===== src/rtl/ps2_mouse_packetizer.sv =====
`default_nettype none
// ============================================================================
// Module   : ps2_mouse_packetizer
// Purpose  : Assembles 3-byte standard PS/2 mouse packets from a byte stream,
//            accumulates X/Y deltas with 9-bit saturation and presents
//            rate-limited updates to the ADB mouse handler.
// Ports    : clk, reset       - clock, synchronous active-high reset
//            clk_en           - clock enable; all state advances only when high
//            ps2_byte/strobe  - received byte and its valid flag
//            mouseStrobe      - one-clk_en-cycle pulse, update valid
//            mouseX/mouseY    - signed 9-bit deltas since the previous strobe
//            mouseButton      - left button, 1 = pressed
//            sync_err         - pulse when a byte/partial packet is dropped
// Revision : 1.0 - initial release
// ============================================================================
module ps2_mouse_packetizer #(
    parameter logic [16:0] EMIT_INTERVAL = 17'd16000,
    parameter logic [16:0] BYTE_TIMEOUT  = 17'd16000
) (
    input  logic       clk,
    input  logic       reset,
    input  logic       clk_en,
    input  logic [7:0] ps2_byte,
    input  logic       ps2_strobe,
    output logic       mouseStrobe,
    output logic [8:0] mouseX,
    output logic [8:0] mouseY,
    output logic       mouseButton,
    output logic       sync_err
);

    typedef enum logic [1:0] {
        ST_IDLE = 2'd0,
        ST_B1   = 2'd1,
        ST_B2   = 2'd2
    } state_t;

    state_t      state_q,    state_d;
    logic [4:0]  flags_q,    flags_d;     // {Yovf, Xovf, Ysign, Xsign, L}
    logic [7:0]  xbyte_q,    xbyte_d;
    logic [16:0] to_cnt_q,   to_cnt_d;
    logic [16:0] emit_cnt_q, emit_cnt_d;
    logic [8:0]  acc_x_q,    acc_x_d;
    logic [8:0]  acc_y_q,    acc_y_d;
    logic        btn_q,      btn_d;
    logic        pending_q,  pending_d;
    logic        strobe_q,   strobe_d;
    logic [8:0]  out_x_q,    out_x_d;
    logic [8:0]  out_y_q,    out_y_d;
    logic        out_btn_q,  out_btn_d;
    logic        sync_err_q, sync_err_d;

    // Overflow forces the extreme value in the direction of the sign bit.
    function automatic logic [8:0] delta9(input logic ovf, input logic sign,
                                          input logic [7:0] mag);
        if (ovf) begin
            return sign ? 9'h100 : 9'h0FF;
        end
        return {sign, mag};
    endfunction

    // A 10-bit sum overflows 9 bits exactly when its top two bits differ.
    function automatic logic [8:0] sat9(input logic [9:0] s);
        if (s[9] != s[8]) begin
            return s[9] ? 9'h100 : 9'h0FF;
        end
        return s[8:0];
    endfunction

    logic       w_emit;
    logic       w_commit;
    logic [8:0] w_dx;
    logic [8:0] w_dy;
    logic [8:0] w_base_x;
    logic [8:0] w_base_y;
    logic [9:0] w_sum_x;
    logic [9:0] w_sum_y;
    logic       w_last_btn;

    assign w_emit   = (emit_cnt_q == EMIT_INTERVAL) && pending_q;
    assign w_commit = ps2_strobe && (state_q == ST_B2);
    assign w_dx     = delta9(flags_q[3], flags_q[1], xbyte_q);
    assign w_dy     = delta9(flags_q[4], flags_q[2], ps2_byte);

    // A packet committing on the emit cycle lands in freshly cleared
    // accumulators and is compared against the button being emitted now.
    assign w_base_x   = w_emit ? 9'd0 : acc_x_q;
    assign w_base_y   = w_emit ? 9'd0 : acc_y_q;
    assign w_last_btn = w_emit ? btn_q : out_btn_q;
    assign w_sum_x    = {w_base_x[8], w_base_x} + {w_dx[8], w_dx};
    assign w_sum_y    = {w_base_y[8], w_base_y} + {w_dy[8], w_dy};

    always_comb begin
        state_d    = state_q;
        flags_d    = flags_q;
        xbyte_d    = xbyte_q;
        to_cnt_d   = to_cnt_q;
        emit_cnt_d = emit_cnt_q;
        acc_x_d    = acc_x_q;
        acc_y_d    = acc_y_q;
        btn_d      = btn_q;
        pending_d  = pending_q;
        strobe_d   = strobe_q;
        out_x_d    = out_x_q;
        out_y_d    = out_y_q;
        out_btn_d  = out_btn_q;
        sync_err_d = sync_err_q;

        if (clk_en) begin
            strobe_d   = 1'b0;
            sync_err_d = 1'b0;

            // Packet framing and inter-byte timeout
            if (ps2_strobe) begin
                to_cnt_d = 17'd0;
                case (state_q)
                    ST_IDLE: begin
                        if (ps2_byte[3]) begin
                            flags_d = {ps2_byte[7:4], ps2_byte[0]};
                            state_d = ST_B1;
                        end else begin
                            sync_err_d = 1'b1;
                        end
                    end
                    ST_B1: begin
                        xbyte_d = ps2_byte;
                        state_d = ST_B2;
                    end
                    default: state_d = ST_IDLE;
                endcase
            end else if (state_q != ST_IDLE) begin
                if (to_cnt_q == BYTE_TIMEOUT) begin
                    state_d    = ST_IDLE;
                    to_cnt_d   = 17'd0;
                    sync_err_d = 1'b1;
                end else begin
                    to_cnt_d = to_cnt_q + 17'd1;
                end
            end else begin
                to_cnt_d = 17'd0;
            end

            // Rate-limited emission of the pre-commit accumulation
            if (w_emit) begin
                strobe_d   = 1'b1;
                out_x_d    = acc_x_q;
                out_y_d    = acc_y_q;
                out_btn_d  = btn_q;
                acc_x_d    = 9'd0;
                acc_y_d    = 9'd0;
                pending_d  = 1'b0;
                emit_cnt_d = 17'd0;
            end else if (emit_cnt_q != EMIT_INTERVAL) begin
                emit_cnt_d = emit_cnt_q + 17'd1;
            end

            // Packet commit (third byte)
            if (w_commit) begin
                acc_x_d = sat9(w_sum_x);
                acc_y_d = sat9(w_sum_y);
                btn_d   = flags_q[0];
                if ((w_dx != 9'd0) || (w_dy != 9'd0) || (flags_q[0] != w_last_btn)) begin
                    pending_d = 1'b1;
                end
            end
        end
    end

    always_ff @(posedge clk) begin
        if (reset) begin
            state_q    <= ST_IDLE;
            flags_q    <= 5'd0;
            xbyte_q    <= 8'd0;
            to_cnt_q   <= 17'd0;
            emit_cnt_q <= 17'd0;
            acc_x_q    <= 9'd0;
            acc_y_q    <= 9'd0;
            btn_q      <= 1'b0;
            pending_q  <= 1'b0;
            strobe_q   <= 1'b0;
            out_x_q    <= 9'd0;
            out_y_q    <= 9'd0;
            out_btn_q  <= 1'b0;
            sync_err_q <= 1'b0;
        end else begin
            state_q    <= state_d;
            flags_q    <= flags_d;
            xbyte_q    <= xbyte_d;
            to_cnt_q   <= to_cnt_d;
            emit_cnt_q <= emit_cnt_d;
            acc_x_q    <= acc_x_d;
            acc_y_q    <= acc_y_d;
            btn_q      <= btn_d;
            pending_q  <= pending_d;
            strobe_q   <= strobe_d;
            out_x_q    <= out_x_d;
            out_y_q    <= out_y_d;
            out_btn_q  <= out_btn_d;
            sync_err_q <= sync_err_d;
        end
    end

    assign mouseStrobe = strobe_q;
    assign mouseX      = out_x_q;
    assign mouseY      = out_y_q;
    assign mouseButton = out_btn_q;
    assign sync_err    = sync_err_q;

endmodule
`default_nettype wire


===== config.mk =====
export PLATFORM = asap7
export DESIGN_NAME = ps2_mouse_packetizer
export DESIGN_NICKNAME = d
export VERILOG_FILES = /design/src/rtl/ps2_mouse_packetizer.sv
export SDC_FILE = /design/constraint.sdc
export NUM_CORES = 1
export LEC_CHECK = 0
export BUFFER_PORTS_ARGS = -buffer_cell BUFx2_ASAP7_75t_R
export CORE_MARGIN = 1.5
export CORE_UTILIZATION = 60
export CORNER = BC
export DETAILED_ROUTE_END_ITERATION = 12
export HOLD_SLACK_MARGIN = 2.0
export PLACE_DENSITY = 0.92
export SKIP_CTS_REPAIR_TIMING = 1
export SYNTH_ARGS = -nofsm -noshare
export SYNTH_HDL_FRONTEND = slang
export SYNTH_SLANG_ARGS = --single-unit

===== constraint.sdc =====
# times in ps, capacitances in fF
create_clock -name clk -period 910 [get_ports clk]
set_input_delay 182 -clock clk [delete_from_list [all_inputs] [get_ports clk]]
set_output_delay 182 -clock clk [all_outputs]
set_load 2 [all_outputs]

After elaboration in Yosys (flattened, before gate mapping)
Index checks and enable logic that the tools add are counted.
- flip-flop bits (word level): 90
- bits in latches: 0
- RAM bits: 0
- memory bits (read-only): 0
- bits of input ports: 12
- output and inout bits: 21
- logic and storage cells: 88
- memories: 0
- add/sub/neg operators: 4
- multiply operators: 0
- div/mod/pow operators: 0
- $lt $le $gt $ge: 0
- eq/ne operators: 9
- shifts and indexed selects: 0
- multiplexer cells: 44
- bitwise operators: 0
- reductions and logical operators: 17
- operators by type and width (operator ; number):
    9-bit 2-to-1 mux ; 16
    17-bit 2-to-1 mux ; 5
    17-bit by 1-bit adder with 17-bit output (second input constant) ; 2
    17-bit by 14-bit == test with 1-bit output (second input constant) ; 2
    9-bit by 9-bit adder with 10-bit output ; 2
    1-bit 2-to-1 mux ; 18
    9-bit nonzero test ; 2
    17-bit by 14-bit != test with 1-bit output (second input constant) ; 1
    2-bit 2-to-1 mux ; 4
    4-bit AND reduction ; 2
    2-bit nonzero test ; 4
    2-bit AND reduction ; 3
    2-bit case mux with 2 select lines ; 1
    1-bit != test ; 3
    3-bit != test (second input constant) ; 1
    3-bit AND reduction ; 1
    2-bit by 1-bit == test with 1-bit output (second input constant) ; 1
    2-bit == test (second input constant) ; 1
    1-bit logical AND ; 2
    2-bit zero test ; 1
    1-bit logical OR ; 2

Longest topological paths before layout
Gate-level depths: netlist (run 1).
- word-level depth: 10
- depth in mapped cells: 22
- mapped depth without buffers: 20

Least setup slack after synthesis (run 1)
Ideal clock, no wire load.
- kind: input port to flip-flop
- start point: input ps2_byte[0]
- end point: register acc_y_q[6]
- setup time: 9.2 ps
- arrival: 633.1 ps
- data required time: 900.8 ps
- setup slack: 267.8 ps
- stages on the path: 20
- path buffers: 0
- path through: NAND2x1 > OA21x2 > AOI211x1 > INVx1 > FAx1 > AO221x1 > AO32x1 > AO32x1 > OA21x2 > AOI21x1 > OA211x2 > OA222x2 > OAI21x1 > FAx1 > XNOR2x2 > INVx1 > AND2x2 > OA211x2 > AO211x2 > AO32x1
- longest elaborated chain between the ends: 8
- elaborated cells on any way between the ends: 10
- those cells by class: add/sub: 1; eq/ne: 1; mux: 8
- RTL lines (what ; RTL line ; text):
    start: declaration ; 23 ; input logic [7:0] ps2_byte,
    9-bit 2-to-1 mux * ; 59 ; return {sign, mag};
    9-bit by 9-bit adder with 10-bit output * ; 91 ; assign w_sum_y = {w_base_y[8], w_base_y} + {w_dy[8], w_dy};
    1-bit != test ; 64 ; if (s[9] != s[8]) begin
    1-bit 2-to-1 mux ; 64 ;
    1-bit 2-to-1 mux ; 158 ; if (w_commit) begin
    1-bit 2-to-1 mux ; 109 ; if (clk_en) begin
    9-bit 2-to-1 mux * ; 67 ; return s[8:0];
    9-bit 2-to-1 mux * ; 158 ;
    end signal: assignment ; 192 ; acc_y_q <= acc_y_d;
    end: declaration ; 44 ; logic [8:0] acc_y_q, acc_y_d;
Mark *: on every way between the ends. The rest lies on a longest branch, timed or not. The select of a mux whose other input is x is not followed.
A chain may end at the register's enable or synchronous reset.

Worst setup path after layout (run 1)
Ends and elaborated chain as after synthesis.

==> flow_metrics.env, run 1 <==
export IMPL_status="complete, no violations"
export IMPL_clk_latency_ps=50
export IMPL_slew_headroom=0.2108
export IMPL_postLayoutCoreUtil=0.6503
export IMPL_synth_area_leaders="DFFHQNx1 32%, AO21x1 6.9%, OA211x2 6.7%"
export IMPL_yosysWarningCount=1
export IMPL_drt_iter0_drc=244
export IMPL_finClkSkew_ps=3.697
export IMPL_grt_usage=0.08841
export IMPL_area_growth_syn_to_layout_pct=5.157
export IMPL_cp_data_arrival_time_ps=692
export IMPL_drt_pass1_iterations=4
export IMPL_cts_sinks=90
export IMPL_rsz0062_at_grt="no"
export IMPL_hold_viol_final=0
export IMPL_place_ws_ps=213.4
export IMPL_drive_gt1_frac=0.3212
export IMPL_clock_tree_root_cell="BUFx4"
export IMPL_first_global_vias=5331
export IMPL_crit_fanout=7
export IMPL_yosysUniqueCellTypes=41
export IMPL_power_density_mw_per_mm2=3642
export IMPL_worst_pin_slew_ps=252.5
export IMPL_num_antenna_cells=0
export IMPL_synth_top_cell_by_area="DFFHQNx1"
export IMPL_cts_buffers=9
export IMPL_fin_tns_setup_ps=0
export IMPL_synth_seq_cells=90
export IMPL_ys_seq_area_frac=0.3223
export IMPL_synthesis_nets=663
export IMPL_grt_pass1_wl_mm=2.495
export IMPL_htreeDepth=3
export IMPL_maxSlewViolCount=0
export IMPL_die_area_um2=214.6
export IMPL_synthCells=647
export IMPL_core_um2=131.7
export IMPL_netlist_area_leader_share=0.3223
export IMPL_gp_congestion=0.5785
export IMPL_cp_end_kind="flop"
export IMPL_ir_drop_uv=1300
export IMPL_power_leakage_nw=55.88
export IMPL_period_share=0.7092
export IMPL_worst_setup_path_start_kind="input port"
export IMPL_ctsLongestPathBuffers=2
export IMPL_rows=42
export IMPL_drc_errors=0
export IMPL_mappedNetlistArea_um2=81.42
export IMPL_die_w_um=14.65
export IMPL_synth_area_per_cell_um2=0.1258
export IMPL_timing_fmax_mhz=1550
export IMPL_cap_violations=0
export IMPL_nNetsFinal=668
export IMPL_die_height_um=14.65
export IMPL_final_setup_viol_count=0
export IMPL_vias_per_cell=7.934
export IMPL_ios=33
export IMPL_grt_max_degree=60
export IMPL_wirelength_mm=1.540
export IMPL_place_hpwl_mm=1.125
export IMPL_antenna_left=0
export IMPL_hp_class="reg -> reg"
export IMPL_final_setup_worst_slack_ps=264.7
export IMPL_overflow=0
export IMPL_initial_core_util=0.6184
export IMPL_critPathKind="in -> reg"
export IMPL_fin_crit_ps=645.3
export IMPL_cts_tree="done"
export IMPL_num_vias=5879
export IMPL_path_clk_slew_ps=21
export IMPL_portBuffers=32
export IMPL_wl_per_cell_um=2.078
export IMPL_critPathRequiredTime_ps=956
-- final timing paths --
kind | from | end | slack, ps | cells after the start
min | acc_x_q[5]$_SDFFE_PP0P_ | acc_x_q[5]$_SDFFE_PP0P_ | 46 | 1
max reg2reg | emit_cnt_q[1]$_SDFFE_PP0P_ | acc_y_q[6]$_SDFFE_PP0P_ | 265 | 20
max | ps2_byte[0] | acc_y_q[6]$_SDFFE_PP0P_ | 265 | 21
min reg2reg | acc_x_q[5]$_SDFFE_PP0P_ | acc_x_q[5]$_SDFFE_PP0P_ | 46 | 1
-- cell usage in the layout, fill, tap and decap left out, drive strengths merged, types with 2 or more instances in the layout --
cell / count
DFFHQN: 90
NAND2: 47
AO21: 64
AND3: 32
AND4: 11
OA211: 47
AND2: 33
XOR2: 10
AO32: 5
OAI21: 19
OAI22: 7
XNOR2: 18
AOI211: 4
AO221: 7
OR4: 7
MAJ: 3
NAND3: 2
AO211: 4
AOI21: 17
OR3: 35
NOR3: 3
NOR2: 16
AND5: 6
AO22: 3
FA: 4
BUF: 45
OR5: 2
OA21: 19
INV: 69
OA31: 6
OR2: 18
-- stage by stage --
stage          cell area, µm²  std cells  total power [W]  hold slack, ps
3_5_place_dp            83.30        725        0.0002090           45.33
6_report                85.61        741        0.0003118           45.81
2_1_floorplan           81.41        647        0.0002042           42.23
3_3_place_gp            83.30        725        0.0002081           44.21
4_1_cts                 85.61        741        0.0003115           45.42
5_1_grt                 85.61        741        0.0003184           48.94
-- flip-flops by register name, summed over array words and instances (netlist names) --
name	flops
acc_y_q	9
pending_q	1
mouseX	9
sync_err	1
mouseY	9
xbyte_q	8
state_q	2
emit_cnt_q	17
mouseStrobe	1
to_cnt_q	17
btn_q	1
acc_x_q	9
mouseButton	1
flags_q	5
-- cells by family after synthesis --
group                      after synthesis  share of synthesized area
adders and majority gates                7                    0.01486
xor gates and xnor gates                28                    0.05534
buffers and inverters                  105                    0.07181
and+or+nand+nor                        212                     0.2444
DFF                                     90                     0.3223
AOI/OAI and AO/OA                      205                     0.2912
-- cell usage after synthesis --
master / n
NOR2x2: 1
OR2x6: 1
OR5x1: 2
AO32x1: 5
XNOR2x1: 1
AOI221x1: 1
AO211x2: 4
NOR2x1: 15
AND4x1: 11
BUFx2: 33
OR2x2: 17
INVx1: 66
OR4x1: 7
AO221x1: 7
OR3x1: 35
AND3x1: 32
AOI211x1: 4
AND2x2: 33
OA211x2: 47
BUFx3: 4
BUFx6f: 1
DFFHQNx1: 90
NOR3x1: 3
OA31x2: 6
AND5x1: 4
OAI21x1: 19
AOI21x1: 17
FAx1: 4
XNOR2x2: 17
AO21x1: 64
XOR2x2: 10
OA21x2: 19
OA222x2: 1
NAND3x1: 2
AND5x2: 2
AO22x1: 3
NAND2x1: 47
OAI22x1: 7
MAJx2: 3
INVx2: 1
OA22x2: 1
-- routing by layer --
layer	vias to the layer above	track usage	wire length (µm)
M1	2280	-	-
M2	3199	0.1982	546
M3	365	0.1851	793
M4	35	0.02038	171
M5	0	0.02422	30
M6	0	0	0
M7	-	0	0
-- critical path, stage by stage --
cell,delay [ps]
BUFx2,14
NAND2x1,10
OA21x2,21
AOI211x1,13
INVx1,18
FAx1,28
AO221x1,27
AO32x1,21
AO32x1,31
OA21x2,23
AOI21x1,17
OA211x2,23
OA222x2,26
OAI21x1,9
FAx1,78
XNOR2x2,41
INVx1,20
AND2x2,21
OA211x2,27
AO211x2,17
AO32x1,21
-- power by group --
part           leakage (nW)  switching (W)  internal, W
Sequential             14.8     0.00000347     0.000151
Clock                  1.77      0.0000548    0.0000534
Combinational          39.3      0.0000254    0.0000236
Total                  55.9      0.0000837     0.000228
-- area by class of cell --
class	count	area (µm²)
clock buffers	13	1.823
inverters	67	2.945
well taps	84	2.449
flip-flops and latches	90	26.24
fillers	648	46.04
repair buffers	32	2.333
multi-input cells	452	49.32
clock inverters	3	0.4957
Note: power is estimated with default switching activity, not from simulation.
==> inputs of run 2 (changes only) <==
Clock period 910 ps to 620 ps, I/O delays scaled along.
==> run 2 against run 1 <==
Compared with the run above:
- global-route usage up 0.11 points
- register-to-register slack worse by 220 ps
- count of clock-buffer cells in the layout shrank 1
- final area is essentially flat
- hold slack lost 0.97 ps
- clock skew fell by 0.55 ps
- worst setup slack lost 210 ps
- sequential cell count unchanged
==> flow_metrics.env, run 2 (synthesis results as in run 1) <==
export IMPL_final_setup_viol_count=0
export IMPL_final_cell_mix="90 x DFFHQNx1, 66 x INVx1, 64 x AO21x1, 47 x NAND2x1, 47 x OA211x2"
export IMPL_drt_pass1_iterations=4
export IMPL_power_switching_w=0.0001240
export IMPL_cts_sinks=90
export IMPL_cap_violations=0
export IMPL_power_leakage_nw=56.08
export IMPL_wl_per_cell_um=2.095
export IMPL_p_clk_frac=0.305
export IMPL_critPathKind="reg -> reg"
export IMPL_swShare=0.2877
export IMPL_final_setup_worst_slack_ps=50.07
export IMPL_clk_latency_ps=49
export IMPL_worst_pin_slew_ps=247.4
export IMPL_drt_iter0_drc=194
export IMPL_intPower_w=0.0003070
export IMPL_critPathRequiredTime_ps=668
export IMPL_grt_usage=0.08955
export IMPL_htreeDepth=3
export IMPL_vias_per_cell=7.852
export IMPL_cp_data_arrival_time_ps=618
export IMPL_timing_rr_end="acc_y_q[6]$_SDFFE_PP0P_"
export IMPL_share_comb_of_total_power=0.170
export IMPL_place_hpwl_mm=1.151
export IMPL_cp_end_kind="flop"
export IMPL_worst_setup_path_start_kind="flop"
export IMPL_min_from="acc_x_q[5]$_SDFFE_PP0P_"
export IMPL_portBuffers=32
export IMPL_gp_congestion=0.5948
export IMPL_drive_gt1_frac=0.3283
export IMPL_ctsLongestPathBuffers=2
export IMPL_cts_tree="done"
export IMPL_final_common_cell="DFFHQNx1"
export IMPL_hold_viol_final=0
export IMPL_finClkSkew_ps=3.146
export IMPL_nNetsFinal=675
export IMPL_hp_class="reg -> reg"
export IMPL_power_density_mw_per_mm2=5039
export IMPL_status="complete, no violations"
export IMPL_die_area_um2=214.6
export IMPL_path_clk_slew_ps=21
export IMPL_overflow=0
export IMPL_maxSlewViolCount=0
export IMPL_r2r_start="emit_cnt_q[8]$_SDFFE_PP0P_"
export IMPL_grt_max_degree=60
export IMPL_area_growth_syn_to_layout_pct=5.086
export IMPL_ios=33
export IMPL_initial_core_util=0.6184
export IMPL_rsz0062_at_grt="no"
export IMPL_die_w_um=14.65
export IMPL_slew_headroom=0.2269
export IMPL_first_global_vias=5482
export IMPL_clock_tree_root_cell="BUFx4"
export IMPL_ir_drop_uv=1912
export IMPL_rows=42
export IMPL_drc_errors=0
export IMPL_crit_fanout=9
export IMPL_core_um2=131.7
export IMPL_rrSetupSlack_ps=50
export IMPL_timing_fmax_mhz=1755
export IMPL_grt_pass1_wl_mm=2.535
export IMPL_fin_crit_ps=569.9
export IMPL_wirelength_mm=1.567
export IMPL_min_to="acc_x_q[5]$_SDFFE_PP0P_"
export IMPL_pwr_share_seq=0.525
export IMPL_fin_tns_setup_ps=0
export IMPL_whs_path_depth=1
export IMPL_num_antenna_cells=0
export IMPL_period_share=0.9192
export IMPL_cts_buffers=9
export IMPL_top_regs="emit_cnt_q x17, to_cnt_q x17"
export IMPL_antenna_left=0
export IMPL_place_ws_ps=24.74
export IMPL_die_height_um=14.65
export IMPL_r2r_cells=20
export IMPL_num_vias=5873
## run 2: metal layers
layer | wire length (µm) | track usage | up-vias
M1 | - | - | 2294
M2 | 554 | 0.1986 | 3182
M3 | 809 | 0.1908 | 357
M4 | 169 | 0.02149 | 40
M5 | 33 | 0.02191 | 0
M6 | 0 | 0 | 0
M7 | 0 | 0 | -
## run 2: stage by stage
stage | power (W) | hold WS [ps] | utilization | instances | instance area [µm²]
final | 0.0004311 | 44.84 | 0.6498 | 748 | 85.56
after detailed placement | 0.0003076 | 44.58 | 0.6373 | 732 | 83.91
after floorplan | 0.0002997 | 42.23 | - | 647 | 81.41
after global routing | 0.0004409 | 47.81 | 0.6498 | 748 | 85.56
after CTS | 0.0004312 | 44.69 | 0.6498 | 748 | 85.56
after global placement | 0.0003061 | 43.95 | 0.6373 | 732 | 83.91
## run 2: how the worst max path moves through the flow
stage | from | endpoint | cells past startpoint
final | emit_cnt_q[8]$_SDFFE_PP0P_ | acc_y_q[6]$_SDFFE_PP0P_ | 20
after global routing | emit_cnt_q[8]$_SDFFE_PP0P_ | acc_y_q[6]$_SDFFE_PP0P_ | 20
after detailed placement | ps2_byte[0] | acc_y_q[6]$_SDFFE_PP0P_ | 21
after CTS | emit_cnt_q[8]$_SDFFE_PP0P_ | acc_y_q[6]$_SDFFE_PP0P_ | 20
after floorplan | ps2_byte[0] | acc_y_q[6]$_SDFFE_PP0P_ | 20
after global placement | ps2_byte[0] | acc_y_q[6]$_SDFFE_PP0P_ | 21
## run 2: area by class of cell
class,instances,area [µm²]
flip-flops and latches,90,26.24
inverters,67,2.945
multi-input cells,452,49.32
repair buffers,39,2.945
fillers,654,46.10
clock inverters,4,0.4228
well taps,84,2.449
clock buffers,12,1.225
## run 2: power groups by stage
stage | Combinational, W | Clock [W] | Sequential (W)
after floorplan | 0.0000660 | 0 | 0.000234
after global placement | 0.0000711 | 0 | 0.000235
after detailed placement | 0.0000725 | 0 | 0.000235
after CTS | 0.0000727 | 0.000132 | 0.000226
after global routing | 0.0000758 | 0.000139 | 0.000226
final | 0.0000734 | 0.000131 | 0.000226
## run 2: critical path: stages (launching register included)
cell	delay, ps
DFFHQNx1	58
AND4x1	32
AND5x2	42
AOI211x1	23
INVx1	16
FAx1	27
AO221x1	27
AO32x1	21
AO32x1	31
OA21x2	23
AOI21x1	18
OA211x2	24
OA222x2	26
OAI21x1	9
FAx1	46
XNOR2x2	36
INVx1	20
AND2x2	21
OA211x2	27
AO211x2	17
AO32x1	21
==> inputs of run 3 (changes only) <==
Settings changed: ABC_AREA set to 1.
==> run 3 against run 2 <==
Compared with the run above:
- sequential share of layout area about the same
- count of clock-buffer cells in the layout stayed put
- via count decreased by 3.6%
- register-to-register slack gained 110 ps
- routed wire length decreased by 10%
- largest cell class unchanged
- highest routed layer is now M7
==> flow_metrics.env, run 3 <==
export IMPL_status="complete, no violations"
export IMPL_ys_async_sr_fraction=0
export IMPL_whs_path_depth=1
export IMPL_first_global_vias=5346
export IMPL_mappedNetlistArea_um2=80.61
export IMPL_path_clk_slew_ps=20
export IMPL_m3WireLength_um=724
export IMPL_yosysUniqueCellTypes=40
export IMPL_fillerInstances=668
export IMPL_final_common_cell="INVx1"
export IMPL_crit_fanout=16
export IMPL_synth_top_cell_by_area="DFFHQNx1"
export IMPL_wl_m4_um=118
export IMPL_portBuffers=32
export IMPL_synthCells=681
export IMPL_die_w_um=14.59
export IMPL_stdcell_count=789
export IMPL_maxSlewViolCount=0
export IMPL_wirelength_mm=1.408
export IMPL_rsz0062_at_grt="no"
export IMPL_drc_errors=0
export IMPL_vias_per_cell=7.175
export IMPL_place_inst=774
export IMPL_yosysMostFrequentCell="INVx1"
export IMPL_top_regs="emit_cnt_q x17, to_cnt_q x17"
export IMPL_final_area_um2=85.47
export IMPL_r2r_start="emit_cnt_q[13]$_SDFFE_PP0P_"
export IMPL_period_share=0.7432
export IMPL_yosys_top_cells_count="107 x INVx1, 90 x DFFHQNx1, 78 x NAND2x1"
export IMPL_initial_core_util=0.6152
export IMPL_synth_comb_area_leader="simple AND/OR/NAND/NOR gates"
export IMPL_worst_setup_path_start_kind="flop"
export IMPL_synthAdderAreaFrac=0.01176
export IMPL_grt_pass1_wl_mm=2.364
export IMPL_cap_violations=0
export IMPL_grt_usage=0.08340
export IMPL_critPathKind="reg -> reg"
export IMPL_min_to="to_cnt_q[14]$_SDFFE_PP0P_"
export IMPL_wl_per_cell_um=1.785
export IMPL_hold_viol_final=0
export IMPL_ir_drop_uv=2081
export IMPL_cts_tree="done"
export IMPL_ys_flop_type="DFFHQNx1"
export IMPL_min_from="to_cnt_q[14]$_SDFFE_PP0P_"
export IMPL_cp_end_kind="flop"
export IMPL_power_density_mw_per_mm2=5121
export IMPL_fin_tns_setup_ps=0
export IMPL_fin_crit_ps=460.8
export IMPL_die_area_um2=212.9
export IMPL_finClkSkew_ps=3.691
export IMPL_final_setup_worst_slack_ps=159.2
export IMPL_place_hpwl_mm=1.047
export IMPL_rrSetupSlack_ps=159
export IMPL_drt_iter0_drc=110
export IMPL_clock_tree_root_cell="BUFx4"
export IMPL_synth_simple_gate_area_frac=0.2914
export IMPL_wirelength_m2_um=526
export IMPL_multiInputGateArea_um2=47.39
export IMPL_ios=33
export IMPL_synthesis_nets=697
export IMPL_synth_seq_cells=90
export IMPL_synth_area_per_cell_um2=0.1184
export IMPL_critPathRequiredTime_ps=670
export IMPL_placed_area_um2=83.54
export IMPL_synth_area_leaders="DFFHQNx1 33%, NAND2x1 8.5%, NOR2x1 6.3%"
export IMPL_antenna_left=0
export IMPL_cp_data_arrival_time_ps=511
export IMPL_core_um2=131.0
export IMPL_overflow=0
export IMPL_final_setup_viol_count=0
export IMPL_place_ws_ps=145.3
export IMPL_gp_congestion=0.5774
export IMPL_ctsLongestPathBuffers=2
export IMPL_num_antenna_cells=0
export IMPL_power_leakage_nw=54.46
export IMPL_synth_compound_area_frac=0.2644
export IMPL_timing_rr_end="acc_y_q[0]$_SDFFE_PP0P_"
export IMPL_cts_sinks=90
export IMPL_grt_max_degree=53
export IMPL_rows=42
export IMPL_r2r_cells=20
export IMPL_clk_latency_ps=50
export IMPL_netlist_area_leader_share=0.3256
export IMPL_die_height_um=14.59
export IMPL_worst_pin_slew_ps=243.4
export IMPL_drive_gt1_frac=0.2723
export IMPL_htreeDepth=3
export IMPL_final_cell_mix="107 x INVx1, 90 x DFFHQNx1, 78 x NAND2x1, 58 x NOR2x1, 50 x AO21x1"
export IMPL_area_growth_syn_to_layout_pct=6.023
export IMPL_seqCellArea_um2=26.24
export IMPL_num_vias=5661
export IMPL_synth_xor_area_frac=0.02026
export IMPL_timing_fmax_mhz=2170
export IMPL_yosysWarningCount=1
export IMPL_nNetsFinal=717
export IMPL_ys_seq_area_frac=0.3256
export IMPL_slew_headroom=0.2394
export IMPL_drt_pass1_iterations=4
export IMPL_cts_buffers=9
export IMPL_hp_class="reg -> reg"
-- run 3: changes by cell type in the layout (fill, tap and decap cells not counted), sizes merged, moves of 17 or more --
cell / change
AOI21: +17
INV: +45
NOR2: +50
XNOR2: -17
OR3: -35
OA21: +29
NAND2: +35
-- run 3: power breakdown --
group	internal, W	switching, W
sequential	0.000222	0.00000415
clock	0.0000733	0.0000767
combinational	0.0000260	0.0000357
total	0.000321	0.000117
-- run 3: stage by stage --
stage / utilization / total power, W / hold slack (ps)
after floorplan: - / 0.0002893 / 41.03
after global placement: 0.6375 / 0.0002951 / 42.14
after detailed placement: 0.6375 / 0.0002961 / 42.72
after CTS: 0.6522 / 0.0004381 / 42.80
after global routing: 0.6522 / 0.0004472 / 43.93
final: 0.6522 / 0.0004376 / 42.62
-- run 3: final cells by class --
cell class,count,share of cell area
Multi-Input combinational cell,454,0.5544
Tap cell,84,0.02866
Timing Repair Buffer,33,0.02832
Inverter,113,0.05902
Clock buffer,12,0.01996
Sequential cell,90,0.3071
Clock inverter,3,0.002559
-- run 3: worst max-delay path by stage --
stage / start / endpoint / slack (ps) / cells after the start
finish: emit_cnt_q[13]$_SDFFE_PP0P_ / acc_y_q[0]$_SDFFE_PP0P_ / 159 / 20
global route: emit_cnt_q[8]$_SDFFE_PP0P_ / acc_x_q[3]$_SDFFE_PP0P_ / 138 / 21
floorplan: ps2_byte[0] / acc_y_q[0]$_SDFFE_PP0P_ / 184 / 17
detailed placement: ps2_byte[0] / acc_y_q[0]$_SDFFE_PP0P_ / 145 / 18
CTS: emit_cnt_q[13]$_SDFFE_PP0P_ / acc_y_q[0]$_SDFFE_PP0P_ / 161 / 20
global placement: ps2_byte[0] / acc_y_q[0]$_SDFFE_PP0P_ / 154 / 18
-- run 3: logic make-up (layout without fill, tap and decap cells) --
logic type      after synthesis  in the layout
compound gates              197            197
xor+xnor                     10             10
fa+ha+maj                     5              5
buf+inv                     137            161
flops                        90             90
simple gates                242            242
-- run 3: worst max-delay path, cell delays in order, from the launching register on --
cell,delay (ps)
DFFHQNx1,60
NOR2x2,17
NAND2x2,14
INVx3,7
NAND2x2,14
NOR3x2,37
NOR2x1,32
XOR2x2,33
AND2x2,17
AOI21x1,14
NOR2x1,9
OA22x2,21
FAx1,41
NOR2x1,20
INVx1,9
AND2x2,22
INVx1,16
AO21x1,18
OA211x2,25
AO21x1,16
AND2x2,15
-- run 3: metal layers --
metal	GRT usage	share of wire	vias up
M7	0	0.00071	-
M6	0	0	2
M5	0.02105	0.026	2
M4	0.02513	0.084	43
M3	0.1771	0.51	283
M2	0.1801	0.37	3049
M1	-	-	2282
